===== src/rtl/imem_loader.sv =====
// Instruction-memory loader: streams bytes into little-endian 32-bit words.
// Optional trailing XOR checksum byte when IMEM_LOADER_CHECKSUM_EN is defined.
module imem_loader #(
    parameter int DEPTH = 13
) (
    input  logic        clk,
    input  logic        reset_n,
    input  logic        start,
    input  logic [7:0]  num_words,
    input  logic [7:0]  byte_in,
    input  logic        byte_valid,
    output logic        byte_ready,
    output logic        mem_we,
    output logic [63:0] mem_addr,
    output logic [31:0] mem_wdata,
    output logic        busy,
    output logic        done,
    output logic        error,
    output logic        cpu_hold
);

`ifdef IMEM_LOADER_CHECKSUM_EN
    typedef enum logic [2:0] {
        S_IDLE, S_LOAD, S_WRITE, S_CHECK, S_DONE
    } state_t;
`else
    typedef enum logic [2:0] {
        S_IDLE, S_LOAD, S_WRITE, S_DONE
    } state_t;
`endif

    localparam logic [8:0] DEPTH_W = 9'(DEPTH);

    state_t      state_q, state_d;
    logic [7:0]  nwords_q, nwords_d;
    logic [7:0]  widx_q, widx_d;
    logic [1:0]  bcnt_q, bcnt_d;
    logic [31:0] acc_q, acc_d;
    logic        error_q, error_d;
    logic        byte_ready_q, byte_ready_d;
    logic        mem_we_q, mem_we_d;
    logic [63:0] mem_addr_q, mem_addr_d;
    logic [31:0] mem_wdata_q, mem_wdata_d;
    logic        busy_q, busy_d;
    logic        done_q, done_d;
    logic        cpu_hold_q, cpu_hold_d;
`ifdef IMEM_LOADER_CHECKSUM_EN
    logic [7:0]  csum_q, csum_d;
`endif

    logic start_ok;
    logic xfer;
    logic last_word;

    assign start_ok  = (num_words != 8'd0) && ({1'b0, num_words} <= DEPTH_W);
    assign xfer      = byte_valid && byte_ready_q;
    assign last_word = (widx_q + 8'd1) == nwords_q;

    always_comb begin
        state_d  = state_q;
        nwords_d = nwords_q;
        widx_d   = widx_q;
        bcnt_d   = bcnt_q;
        acc_d    = acc_q;
        error_d  = error_q;
`ifdef IMEM_LOADER_CHECKSUM_EN
        csum_d   = csum_q;
`endif
        unique case (state_q)
            S_IDLE, S_DONE: begin
                if (start) begin
                    if (start_ok) begin
                        nwords_d = num_words;
                        widx_d   = 8'd0;
                        bcnt_d   = 2'd0;
                        acc_d    = 32'd0;
                        error_d  = 1'b0;
`ifdef IMEM_LOADER_CHECKSUM_EN
                        csum_d   = 8'd0;
`endif
                        state_d  = S_LOAD;
                    end else begin
                        error_d = 1'b1;
                        state_d = S_IDLE;
                    end
                end
            end
            S_LOAD: begin
                if (xfer) begin
                    // Shift in at the top so the first byte lands in 7:0.
                    acc_d  = {byte_in, acc_q[31:8]};
                    bcnt_d = bcnt_q + 2'd1;
`ifdef IMEM_LOADER_CHECKSUM_EN
                    csum_d = csum_q ^ byte_in;
`endif
                    if (bcnt_q == 2'd3) state_d = S_WRITE;
                end
            end
            S_WRITE: begin
                widx_d = widx_q + 8'd1;
                if (!last_word) begin
                    state_d = S_LOAD;
                end else begin
`ifdef IMEM_LOADER_CHECKSUM_EN
                    state_d = S_CHECK;
`else
                    state_d = S_DONE;
`endif
                end
            end
`ifdef IMEM_LOADER_CHECKSUM_EN
            S_CHECK: begin
                if (xfer) begin
                    if (byte_in == csum_q) begin
                        state_d = S_DONE;
                    end else begin
                        error_d = 1'b1;
                        state_d = S_IDLE;
                    end
                end
            end
`endif
            default: state_d = S_IDLE;
        endcase

        // Outputs are registered from the next state so they align with it.
        byte_ready_d = (state_d == S_LOAD);
`ifdef IMEM_LOADER_CHECKSUM_EN
        byte_ready_d = byte_ready_d || (state_d == S_CHECK);
`endif
        mem_we_d    = (state_d == S_WRITE);
        mem_wdata_d = mem_wdata_q;
        mem_addr_d  = mem_addr_q;
        if (state_d == S_WRITE) begin
            mem_wdata_d = acc_d;
            mem_addr_d  = {54'd0, widx_q, 2'b00};
        end
        busy_d     = (state_d != S_IDLE) && (state_d != S_DONE);
        done_d     = (state_d == S_DONE);
        cpu_hold_d = !done_d;
    end

    always_ff @(posedge clk) begin
        if (!reset_n) begin
            state_q      <= S_IDLE;
            nwords_q     <= 8'd0;
            widx_q       <= 8'd0;
            bcnt_q       <= 2'd0;
            acc_q        <= 32'd0;
            error_q      <= 1'b0;
            byte_ready_q <= 1'b0;
            mem_we_q     <= 1'b0;
            mem_addr_q   <= 64'd0;
            mem_wdata_q  <= 32'd0;
            busy_q       <= 1'b0;
            done_q       <= 1'b0;
            cpu_hold_q   <= 1'b1;
`ifdef IMEM_LOADER_CHECKSUM_EN
            csum_q       <= 8'd0;
`endif
        end else begin
            state_q      <= state_d;
            nwords_q     <= nwords_d;
            widx_q       <= widx_d;
            bcnt_q       <= bcnt_d;
            acc_q        <= acc_d;
            error_q      <= error_d;
            byte_ready_q <= byte_ready_d;
            mem_we_q     <= mem_we_d;
            mem_addr_q   <= mem_addr_d;
            mem_wdata_q  <= mem_wdata_d;
            busy_q       <= busy_d;
            done_q       <= done_d;
            cpu_hold_q   <= cpu_hold_d;
`ifdef IMEM_LOADER_CHECKSUM_EN
            csum_q       <= csum_d;
`endif
        end
    end

    assign byte_ready = byte_ready_q;
    assign mem_we     = mem_we_q;
    assign mem_addr   = mem_addr_q;
    assign mem_wdata  = mem_wdata_q;
    assign busy       = busy_q;
    assign done       = done_q;
    assign error      = error_q;
    assign cpu_hold   = cpu_hold_q;

endmodule

===== config.mk =====
export PLATFORM = asap7
export DESIGN_NAME = imem_loader
export DESIGN_NICKNAME = d
export VERILOG_FILES = /design/src/rtl/imem_loader.sv
export SDC_FILE = /design/constraint.sdc
export NUM_CORES = 1
export LEC_CHECK = 0
export BUFFER_PORTS_ARGS = -buffer_cell BUFx2_ASAP7_75t_R
export CAP_MARGIN = 30
export CORE_ASPECT_RATIO = 0.5
export CORE_MARGIN = 1
export CORE_UTILIZATION = 35
export CORNER = BC
export DETAILED_ROUTE_END_ITERATION = 8
export GPL_TIMING_DRIVEN = 1
export PLACE_DENSITY = 0.53
export SYNTH_ARGS = -nofsm -noshare
export SYNTH_HDL_FRONTEND = slang
export SYNTH_SLANG_ARGS = --single-unit

===== constraint.sdc =====
# times in ps, capacitances in fF
create_clock -name clk -period 295 [get_ports clk]
set_input_delay 73.75 -clock clk [delete_from_list [all_inputs] [get_ports clk]]
set_output_delay 73.75 -clock clk [all_outputs]
set_load 3 [all_outputs]

==> qor.csv, run 1 <==
stage,metric,value,unit
run_status,status,finished clean,
drt,number of remaining DRC errors,0,
worst_hold_path,Hold Crit Class,flop to flop,
floorplanning,Die W,21.2,um
yosys,Synth Register Bits,90,
floorplanning,die area,245,um^2
pwr,maximum vdd drop,3690,uV
sta,final setup violation count,0,
grt,first-pass GRT wire length,1.88,mm
cts,Worst-Skew Late Latency,49,ps
grt,largest net degree at the start of global routing,36,
critical_path,CP endpoint kind,flop,
cts,root buf cell,BUFx4,
yosys,Post-Synthesis Cells,532,
pwr,leakage,46.8,nW
cells_and_area,share of layout cells above drive strength 1,45.5,%
job,max cap viols,0,
critical_path,CP required,336,ps
critical_path,CP bufs+invs,0,
grt,gr ovfl total,0,
place,Port Buf Inserts,65,
cts,post-CTS sizing,0,
cells_and_area,nets,599,
floorplanning,initial core utilization,35.6,%
drt,DRT Pass-1 Iters,4,
cts,deepest clock path buffer count,2,
pwr,sw power,0.000198,W
floorplanning,IO Pins,122,
cts,Sink Count,90,
floorplanning,core footprint,181,um^2
yosys,post-synth design cell area,64.4,um^2
critical_path,crit path cell chain,OR5x1 -> OR3x4 -> XNOR2x2 -> AND5x1 -> OA21x2,
yosys,Async SR Flop Fraction,0,%
pwr,Sequential Power Share,56.5,%
place,post-DP HPWL,863,um
sta,Slew Limit Fails,0,
place,gpl congestion,0.540,
cts,CTS tree,built,
cts,# hold bufs at CTS,0,
sta,final clock skew,4.29,ps
yosys,Yosys cell types,30,
critical_path,Worst setup SP type,flop,
yosys,Most used DFF post-synth,DFFHQNx1,
critical_path,WP data arrival,282,ps
sta,Fin. Hold Viols,0,
sta,RSZ-0062 raised after global routing,false,
pwr,power per cell area,11700,nW/um^2
cells_and_area,Layout Area Growth over Synthesis,7.66,%
sta,crit path time final,241,ps
sta,Slew HR,74.5,%
sta,period utilization,81.7,%
critical_path,worst reg2reg setup slack,54,ps
critical_path,Crit path largest cell delay,59,ps
pwr,Pint,0.000613,W
critical_path,Crit Path Max Fanout,9,
cts,htree depth,3,
yosys,Yosys warning total,1,
pwr,Clock power frac,36.7,%
drt,vias per cell,6.32,
drt,iteration-0 DRC count of the detailed router,90,
grt,GRT Overall Usage,5.86,%
cells_and_area,fill cell count,909,
sta,Highest Clock Rate,4150,MHz
cells_and_area,post-layout util,38.4,%
sta,setup_tns,0,ps
grt,number of global-route vias before repair,3906,
floorplanning,Vert. Die Dim,11.6,um
drt,Routed WL,1.19,mm
yosys,sequential share of the synthesized area,40.8,%
drt,vias,4130,
drt,ANT nets after route,0,
pwr,Gate power share,6.8,%
cts,# Post-CTS Setup Buffers,0,
critical_path,Crit Path Class,flop to flop,
critical_path,slowest CP cell,OR5x1,
cts,Num CTS Buffers,9,
critical_path,CP top delay family,simple AND/OR/NAND/NOR gates,
floorplanning,Rows,35,
cts,Worst-path clk slew,20,ps
pwr,Sw Ratio,24.4,%
sta,Worst Tran Pin Value,81.7,ps
cells_and_area,ANT cells,0,
yosys,Mapped Avg Cell Area,0.121,um^2
place,pre-CTS WS,52.2,ps
drt,WL per Instance,1.82,um
sta,Final WS setup,53.9,ps
-- routing by layer --
metal	wire, um	up-vias	track usage, %	share of wire [%]
M1	-	1691	-	-
M2	520	2175	13.6	44
M3	518	191	10.4	44
M4	99	73	2.72	8.3
M5	52	0	2.13	4.4
M6	0	0	0	0
M7	0	-	0	0
-- flip-flops by register name (all words and copies together) (netlist names) --
name	count
error	1
nwords_q	8
bcnt_q	2
widx_q	8
mem_we	1
done	1
byte_ready	1
mem_addr	8
cpu_hold	1
busy	1
state_q	2
acc_q	24
mem_wdata	32
-- placed cells by master (no fill, tap or decap), drive strengths merged, types with 6 or more instances in the layout --
cell	n
OR2	8
OA211	19
XNOR2	9
AND3	32
NAND2	17
TIELO	56
OR4	6
BUF	86
OA21	99
AND2	31
INV	84
DFFHQN	90
NOR2	9
XOR2	6
-- power groups by stage --
stage / registers, W / logic, W / clock network, W
3_5_place_dp: 0.000477 / 0.0000545 / 0
5_1_grt: 0.000459 / 0.0000580 / 0.000316
2_1_floorplan: 0.000477 / 0.0000609 / 0
6_report: 0.000459 / 0.0000550 / 0.000298
4_1_cts: 0.000459 / 0.0000546 / 0.000305
3_3_place_gp: 0.000477 / 0.0000546 / 0
-- synthesized netlist by cell type, types with 5 or more instances --
master	count	area share [%]
OR2x2	8	1.1
BUFx2	89	10
XOR2x2	6	1.5
OR4x1	5	0.79
AND3x1	32	4.3
NOR2x1	9	1.2
AOI21x1	5	0.91
AND2x2	31	4.2
DFFHQNx1	90	41
OAI21x1	5	0.91
OA211x2	19	3.4
OA21x2	99	16
INVx1	81	5.5
XNOR2x2	9	2.2
NAND2x1	17	2.3
-- through the flow --
stage	power, W	hold WS [ps]	instance area, um^2	cells
5_1_grt	0.000832	39.4	69.3	653
4_1_cts	0.000818	38.7	69.3	653
2_1_floorplan	0.000538	37.2	66.8	587
6_report	0.000812	38.6	69.3	653
3_5_place_dp	0.000532	38.5	67.5	638
3_3_place_gp	0.000532	38.7	67.5	638
-- kinds of logic (layout without fill, tap and decap cells) --
group,Yosys count,after routing,share of synthesized area (%)
AOI/OAI and AO/OA,136,136,22.4
xor gates and xnor gates,15,15,3.74
DFF,90,90,40.8
buffers and inverters,174,170,16.4
other,1,56,0.0680
and+or+nand+nor,116,116,16.6
-- final timing paths --
kind / startpoint / end / cells after the start
worst max register to register: widx_q[0] / state_q[1] / 5
worst min-delay path: nwords_q[5] / nwords_q[5] / 1
worst max-delay path: widx_q[0] / state_q[1] / 5
worst min register to register: nwords_q[5] / nwords_q[5] / 1
-- area by class of cell --
| type | instances | area [um^2] | area share [%] |
|---|---|---|---|
| Timing Repair Buffer | 74 | 5.70 | 8.23 |
| Clock buffer | 12 | 1.55 | 2.23 |
| Multi-Input combinational cell | 267 | 27.5 | 39.7 |
| Sequential cell | 90 | 26.2 | 37.9 |
| Inverter | 81 | 3.54 | 5.11 |
| Tap cell | 70 | 2.04 | 2.95 |
| Clock inverter | 3 | 0.248 | 0.358 |
| Tie cell | 56 | 2.45 | 3.53 |
No activity file was read; power rests on OpenSTA's default activity.
==> run 2, diff against run 1 <==
--- a/config.mk
+++ b/config.mk
@@ -13,7 +13,7 @@
 export CORNER = BC
 export DETAILED_ROUTE_END_ITERATION = 8
 export GPL_TIMING_DRIVEN = 1
-export PLACE_DENSITY = 0.53
+export PLACE_DENSITY = 0.56
 export SYNTH_ARGS = -nofsm -noshare
 export SYNTH_HDL_FRONTEND = slang
 export SYNTH_SLANG_ARGS = --single-unit
==> constraint.sdc (replaced) <==
# times in ps, capacitances in fF
create_clock -name clk -period 200 [get_ports clk]
set_input_delay 50 -clock clk [delete_from_list [all_inputs] [get_ports clk]]
set_output_delay 50 -clock clk [all_outputs]
set_load 3 [all_outputs]
==> run 2 against run 1 <==
  * Core utilization grew 1.7 points
  * Via count up 1.5%
  * The run now ends with negative setup slack unresolved
  * Largest power group unchanged
  * Worst hold slack worse by 18 ps
  * Die area did not move
  * Power up 55%
  * Clock skew is 0.14 ps higher
  * Critical endpoint unchanged
==> qor.csv, run 2 (synthesized netlist as in run 1, its figures left out) <==
stage,metric,value,unit,change
run_status,status,finished with violations,,
run_status,failing checks,negative setup slack,,
pwr,Total Power,0.00126,W,+55%
place,Placed Cells,658,,+3.1%
critical_path,worst reg2reg setup slack,-3,ps,-57 ps
sta,RSZ-0062 raised after global routing,true,,
grt,largest net degree at the start of global routing,30,,-17%
drt,WL per Instance,1.78,um,-2.5%
critical_path,CP bufs+invs,0,,unchanged
cells_and_area,post-layout util,40.0,%,+1.7 points
critical_path,crit path cell chain,OR5x2 -> OR3x4 -> XNOR2x2 -> AND5x2 -> OA21x2,,
floorplanning,core footprint,181,um^2,unchanged
place,gpl congestion,0.552,,+2.2%
pwr,leakage,50.7,nW,+8.2%
cells_and_area,ANT cells,0,,unchanged
drt,iteration-0 DRC count of the detailed router,86,,-4.4%
cts,Worst-path clk slew,23,ps,+3 ps
critical_path,Worst setup SP type,flop,,
sta,Worst Tran Pin Value,56.3,ps,-25.4 ps
grt,first-pass GRT wire length,1.91,mm,+1.7%
place,placed cell areas,69.7,um^2,+3.2%
place,post-DP HPWL,896,um,+3.8%
sta,final setup violation count,4,,+4
sta,Slew Limit Fails,0,,unchanged
sta,WHS,20.3,ps,-18.3 ps
drt,number of remaining DRC errors,0,,unchanged
sta,Final WS setup,-3.08,ps,-57.0 ps
critical_path,CP top delay family,simple AND/OR/NAND/NOR gates,,
cts,root buf cell,BUFx4,,
worst_hold_path,Hold Crit Class,primary input to flop,,
critical_path,WP data arrival,244,ps,-38 ps
drt,DRT Pass-1 Iters,3,,-1
critical_path,Crit path largest cell delay,50,ps,-9 ps
floorplanning,Rows,35,,unchanged
cells_and_area,share of layout cells above drive strength 1,47.8,%,+2.3 points
cells_and_area,nets,620,,+3.5%
cts,htree depth,3,,unchanged
cts,Worst-Skew Late Latency,49,ps,about the same
cells_and_area,max FFs per register,32,,unchanged
grt,number of global-route vias before repair,4010,,+2.7%
drt,vias,4192,,+1.5%
cells_and_area,most frequent cells in the layout,"99 x OA21x2, 90 x DFFHQNx1, 81 x INVx1, 65 x BUFx2, 56 x TIELOx1",,
critical_path,Crit Path Max Fanout,7,,-2
cells_and_area,fill cell count,942,,+3.6%
drt,M4 WL post-DR,98,um,-1.0%
drt,vias per cell,6.21,,-1.8%
cts,deepest clock path buffer count,2,,unchanged
pwr,power per cell area,17400,nW/um^2,+49%
drt,Routed WL,1.20,mm,+0.76%
sta,final clock skew,4.43,ps,+0.144 ps
floorplanning,Vert. Die Dim,11.6,um,unchanged
cts,Num CTS Buffers,9,,unchanged
floorplanning,Die W,21.2,um,unchanged
sta,period utilization,102,%,+20 points
sta,Fin. Hold Viols,0,,unchanged
pwr,maximum vdd drop,5160,uV,+40%
cells_and_area,post-route insts no fill,675,,+3.4%
critical_path,Crit Path Class,flop to flop,,
cells_and_area,post-route cell area,72.3,um^2,+4.4%
floorplanning,IO Pins,122,,unchanged
cts,# hold bufs at CTS,0,,unchanged
cts,CTS tree,built,,
sta,crit path time final,203,ps,-38.0 ps
drt,DR WL M3,533,um,+2.9%
floorplanning,initial core utilization,35.6,%,unchanged
cts,Sink Count,90,,unchanged
place,Port Buf Inserts,65,,unchanged
critical_path,CP endpoint kind,flop,,
floorplanning,die area,245,um^2,unchanged
critical_path,CP required,241,ps,-95 ps
sta,Slew HR,82.4,%,+7.9 points
sta,Highest Clock Rate,4920,MHz,+19%
grt,gr ovfl total,0,,unchanged
drt,ANT nets after route,0,,unchanged
grt,GRT Overall Usage,5.94,%,+0.073 points
job,max cap viols,0,,unchanged
critical_path,slowest CP cell,OR5x2,,
drt,wl on M2,516,um,-0.77%
cells_and_area,Layout Area Growth over Synthesis,12.3,%,
cells_and_area,"commonest non-fill, non-tap cell in the layout",OA21x2,,
run 2: changes by cell type in the layout (fill, tap and decap cells not counted), sizes merged:
| cell | previous run | this run |
|---|---|---|
| BUF | 86 | 107 |
| INV | 84 | 83 |
| CKINVDC | 0 | 2 |
run 2: metrics by stage:
step	TNS (ps)	worst slack, ps
2_1_floorplan	-57.7	-14.6
3_3_place_gp	-145	-8.49
3_5_place_dp	-165	-10.3
4_1_cts	-8.92	-3.51
5_1_grt	-20.2	-5.62
6_report	-8.44	-3.08
run 2: timing repair:
| action | 4_1_cts | 5_1_grt |
|---|---|---|
| cloned | 0 | 0 |
| setup endpoints to repair | 6 | 5 |
| setup buffers | 0 | 1 |
| resized for setup | 1 | 0 |
| pin swaps | 3 | 1 |
run 2: metal layers:
layer  share of wire [%]  GRT usage (%)
M2                    43           13.4
M3                    44           11.1
M4                   8.2           2.70
M5                   4.2           1.93
M6                     0              0
M7                     0              0
run 2: final timing paths:
kind           startpoint          end  cells past startpoint
max             widx_q[2]   state_q[1]                      5
min          num_words[0]  nwords_q[0]                      2
max reg2reg     widx_q[2]   state_q[1]                      5
min reg2reg   nwords_q[5]  nwords_q[5]                      1
run 2: power by group:
part	total [W]	internal [W]	leakage, nW	switching (W)
clock	0.000502	0.000238	1.81	0.000264
combinational	0.0000826	0.0000286	34.1	0.0000540
sequential	0.000676	0.000675	14.8	0.00000102
total	0.00126	0.000942	50.7	0.000319
run 2: layout make-up:
type	instances	area, um^2	area share [%]
multi-input cells	267	27.7	38.3
flip-flops and latches	90	26.2	36.3
repair buffers	95	7.77	10.7
inverters	81	3.54	4.90
tie cells	56	2.45	3.39
well taps	70	2.04	2.82
clock buffers	12	1.71	2.36
clock inverters	4	0.846	1.17
==> run 3, diff against run 2 <==
--- a/config.mk
+++ b/config.mk
@@ -13,7 +13,7 @@
 export CORNER = BC
 export DETAILED_ROUTE_END_ITERATION = 8
 export GPL_TIMING_DRIVEN = 1
-export PLACE_DENSITY = 0.56
+export PLACE_DENSITY = 0.53
 export SYNTH_ARGS = -nofsm -noshare
 export SYNTH_HDL_FRONTEND = slang
 export SYNTH_SLANG_ARGS = --single-unit
==> constraint.sdc (replaced) <==
# times in ps, capacitances in fF
create_clock -name clk -period 210 [get_ports clk]
set_input_delay 52.5 -clock clk [delete_from_list [all_inputs] [get_ports clk]]
set_output_delay 52.5 -clock clk [all_outputs]
set_load 3 [all_outputs]
==> run 3 against run 2 <==
  * The flow now finishes without violations
  * Sequential power decreased by 4.7%
  * Combinational power down 4.0%
  * Core utilization is 0.35 points lower
  * Final cell count fell by 0.30%
  * Worst hold slack better by 3.0 ps
  * Sequential share of layout area grew 0.32 points
  * Global-route usage up 0.086 points
  * Routed wire length fell by 0.42%
  * Critical path depth stayed put
  * First-iteration DRC count down 40%
  * Clock skew shrank 1.3 ps
  * Critical endpoint is now done
==> qor.csv, run 3 (synthesized netlist as in run 1, its figures left out) <==
stage,metric,value,unit,change
grt,number of global-route vias before repair,3994,,-0.40%
floorplanning,Die W,21.2,um,unchanged
cells_and_area,max FFs per register,32,,unchanged
sta,final setup violation count,0,,-4
drt,number of remaining DRC errors,0,,unchanged
drt,iteration-0 DRC count of the detailed router,52,,-40%
sta,Worst Tran Pin Value,48.5,ps,-7.81 ps
drt,vias,4189,,-0.072%
drt,DRT Pass-1 Iters,2,,-1
critical_path,CP endpoint kind,flop,,
cts,Sink Count,90,,unchanged
cts,htree depth,3,,unchanged
cts,Worst-Skew Late Latency,49,ps,about the same
critical_path,worst setup path endpoint,done,,
drt,Routed WL,1.19,mm,-0.42%
grt,GRT Overall Usage,6.02,%,+0.086 points
drt,WL per Instance,1.77,um,-0.12%
floorplanning,IO Pins,122,,unchanged
critical_path,Worst setup SP type,flop,,
worst_hold_path,Hold Crit Class,primary input to flop,,
critical_path,WP data arrival,246,ps,about the same
place,Placed Cells,658,,unchanged
grt,first-pass GRT wire length,1.92,mm,+0.47%
cells_and_area,post-route cell area,71.7,um^2,-0.87%
floorplanning,core footprint,181,um^2,unchanged
place,gpl congestion,0.531,,-3.9%
critical_path,CP required,251,ps,+10 ps
grt,largest net degree at the start of global routing,34,,+13%
critical_path,Crit Path Class,flop to flop,,
cts,# hold bufs at CTS,0,,unchanged
sta,RSZ-0062 raised after global routing,false,,
drt,ANT nets after route,0,,unchanged
cells_and_area,most frequent cells in the layout,"99 x OA21x2, 90 x DFFHQNx1, 81 x INVx1, 66 x BUFx2, 56 x TIELOx1",,
cts,Worst-path clk slew,21,ps,-3 ps
cells_and_area,post-layout util,39.7,%,-0.35 points
pwr,leakage,50.2,nW,-0.95%
sta,Slew HR,84.9,%,+2.4 points
sta,crit path time final,204,ps,+1.15 ps
critical_path,Worst R2R Start,widx_q[1],,
floorplanning,die area,245,um^2,unchanged
cts,# Post-CTS Setup Buffers,0,,unchanged
critical_path,Crit Path Max Fanout,6,,-1
place,post-DP HPWL,878,um,-1.9%
cts,Num CTS Buffers,9,,unchanged
sta,final clock skew,3.14,ps,-1.29 ps
cells_and_area,share of layout cells above drive strength 1,47.6,%,-0.17 points
cells_and_area,ANT cells,0,,unchanged
critical_path,Critical path origin,widx_q[1],,
floorplanning,Rows,35,,unchanged
job,max cap viols,0,,unchanged
sta,Highest Clock Rate,4900,MHz,-0.56%
cells_and_area,"commonest non-fill, non-tap cell in the layout",OA21x2,,
cts,root buf cell,BUFx4,,
drt,vias per cell,6.22,,+0.23%
critical_path,worst reg2reg setup slack,6,ps,+9 ps
sta,WHS,23.3,ps,+3.04 ps
floorplanning,initial core utilization,35.6,%,unchanged
floorplanning,Vert. Die Dim,11.6,um,unchanged
cells_and_area,nets,619,,-0.16%
place,Port Buf Inserts,65,,unchanged
critical_path,FF-to-FF End,done,,
cells_and_area,post-route insts no fill,673,,-0.30%
run_status,status,finished clean,,
grt,gr ovfl total,0,,unchanged
pwr,power per cell area,16600,nW/um^2,-4.6%
cells_and_area,Layout Area Growth over Synthesis,11.4,%,
cts,deepest clock path buffer count,2,,unchanged
sta,period utilization,97.3,%,-4.3 points
critical_path,worst r2r path cells,5,,unchanged
pwr,maximum vdd drop,3890,uV,-25%
cts,post-CTS sizing,0,,-1
sta,Fin. Hold Viols,0,,unchanged
place,placed cell areas,69.6,um^2,about the same
sta,Slew Limit Fails,0,,unchanged
cts,CTS tree,built,,
## run 3: changes by cell type in the layout (fill, tap and decap cells not counted), sizes merged
cell     change
CKINVDC      -2
## run 3: routing by layer
layer	wire [um]	vias to the layer above	track usage [%]	share of wire, %
M2	524	2209	13.7	44
M4	102	70	3.17	8.5
M1	-	1731	-	-
M3	517	179	10.7	43
M6	0	0	0	0
M7	0	-	0	0
M5	50	0	2.06	4.2
## run 3: worst max-delay path: stages, from the launching register on
cell and delay, ps:
DFFHQNx1 41, OR5x2 48, OR3x4 41, XNOR2x2 23
AND5x2 25, OA21x2 17
## run 3: layout make-up
class / instances / area, um^2
Clock inverter: 2 / 0.175
Tap cell: 70 / 2.04
Clock buffer: 13 / 1.90
Sequential cell: 90 / 26.2
Tie cell: 56 / 2.45
Timing Repair Buffer: 94 / 7.63
Inverter: 81 / 3.54
Fill cell: 955 / 109
Multi-Input combinational cell: 267 / 27.7
## run 3: worst min-delay path by stage
stage / from / to / slack, ps / cells after the start
2_1_floorplan: nwords_q[7] / nwords_q[7] / 37 / 1
3_3_place_gp: nwords_q[5] / nwords_q[5] / 38 / 1
3_5_place_dp: nwords_q[5] / nwords_q[5] / 38 / 1
4_1_cts: num_words[0] / nwords_q[0] / 21 / 2
5_1_grt: num_words[0] / nwords_q[0] / 20 / 2
6_report: num_words[0] / nwords_q[0] / 23 / 2
## run 3: per-stage QoR
| step | setup WS (ps) | power, W | setup TNS, ps |
|---|---|---|---|
| finish | 5.77 | 0.00119 | 0 |
| global route | 2.12 | 0.00122 | 0 |
| CTS | 2.55 | 0.00120 | 0 |
| detailed placement | 0.0358 | 0.000749 | 0 |
| global placement | -0.582 | 0.000749 | -0.582 |
| floorplan | -4.72 | 0.000756 | -11.6 |
## run 3: power breakdown
part	switching, W	internal (W)
registers	0.00000102	0.000643
clock network	0.000226	0.000242
logic	0.0000512	0.0000281
total	0.000279	0.000913
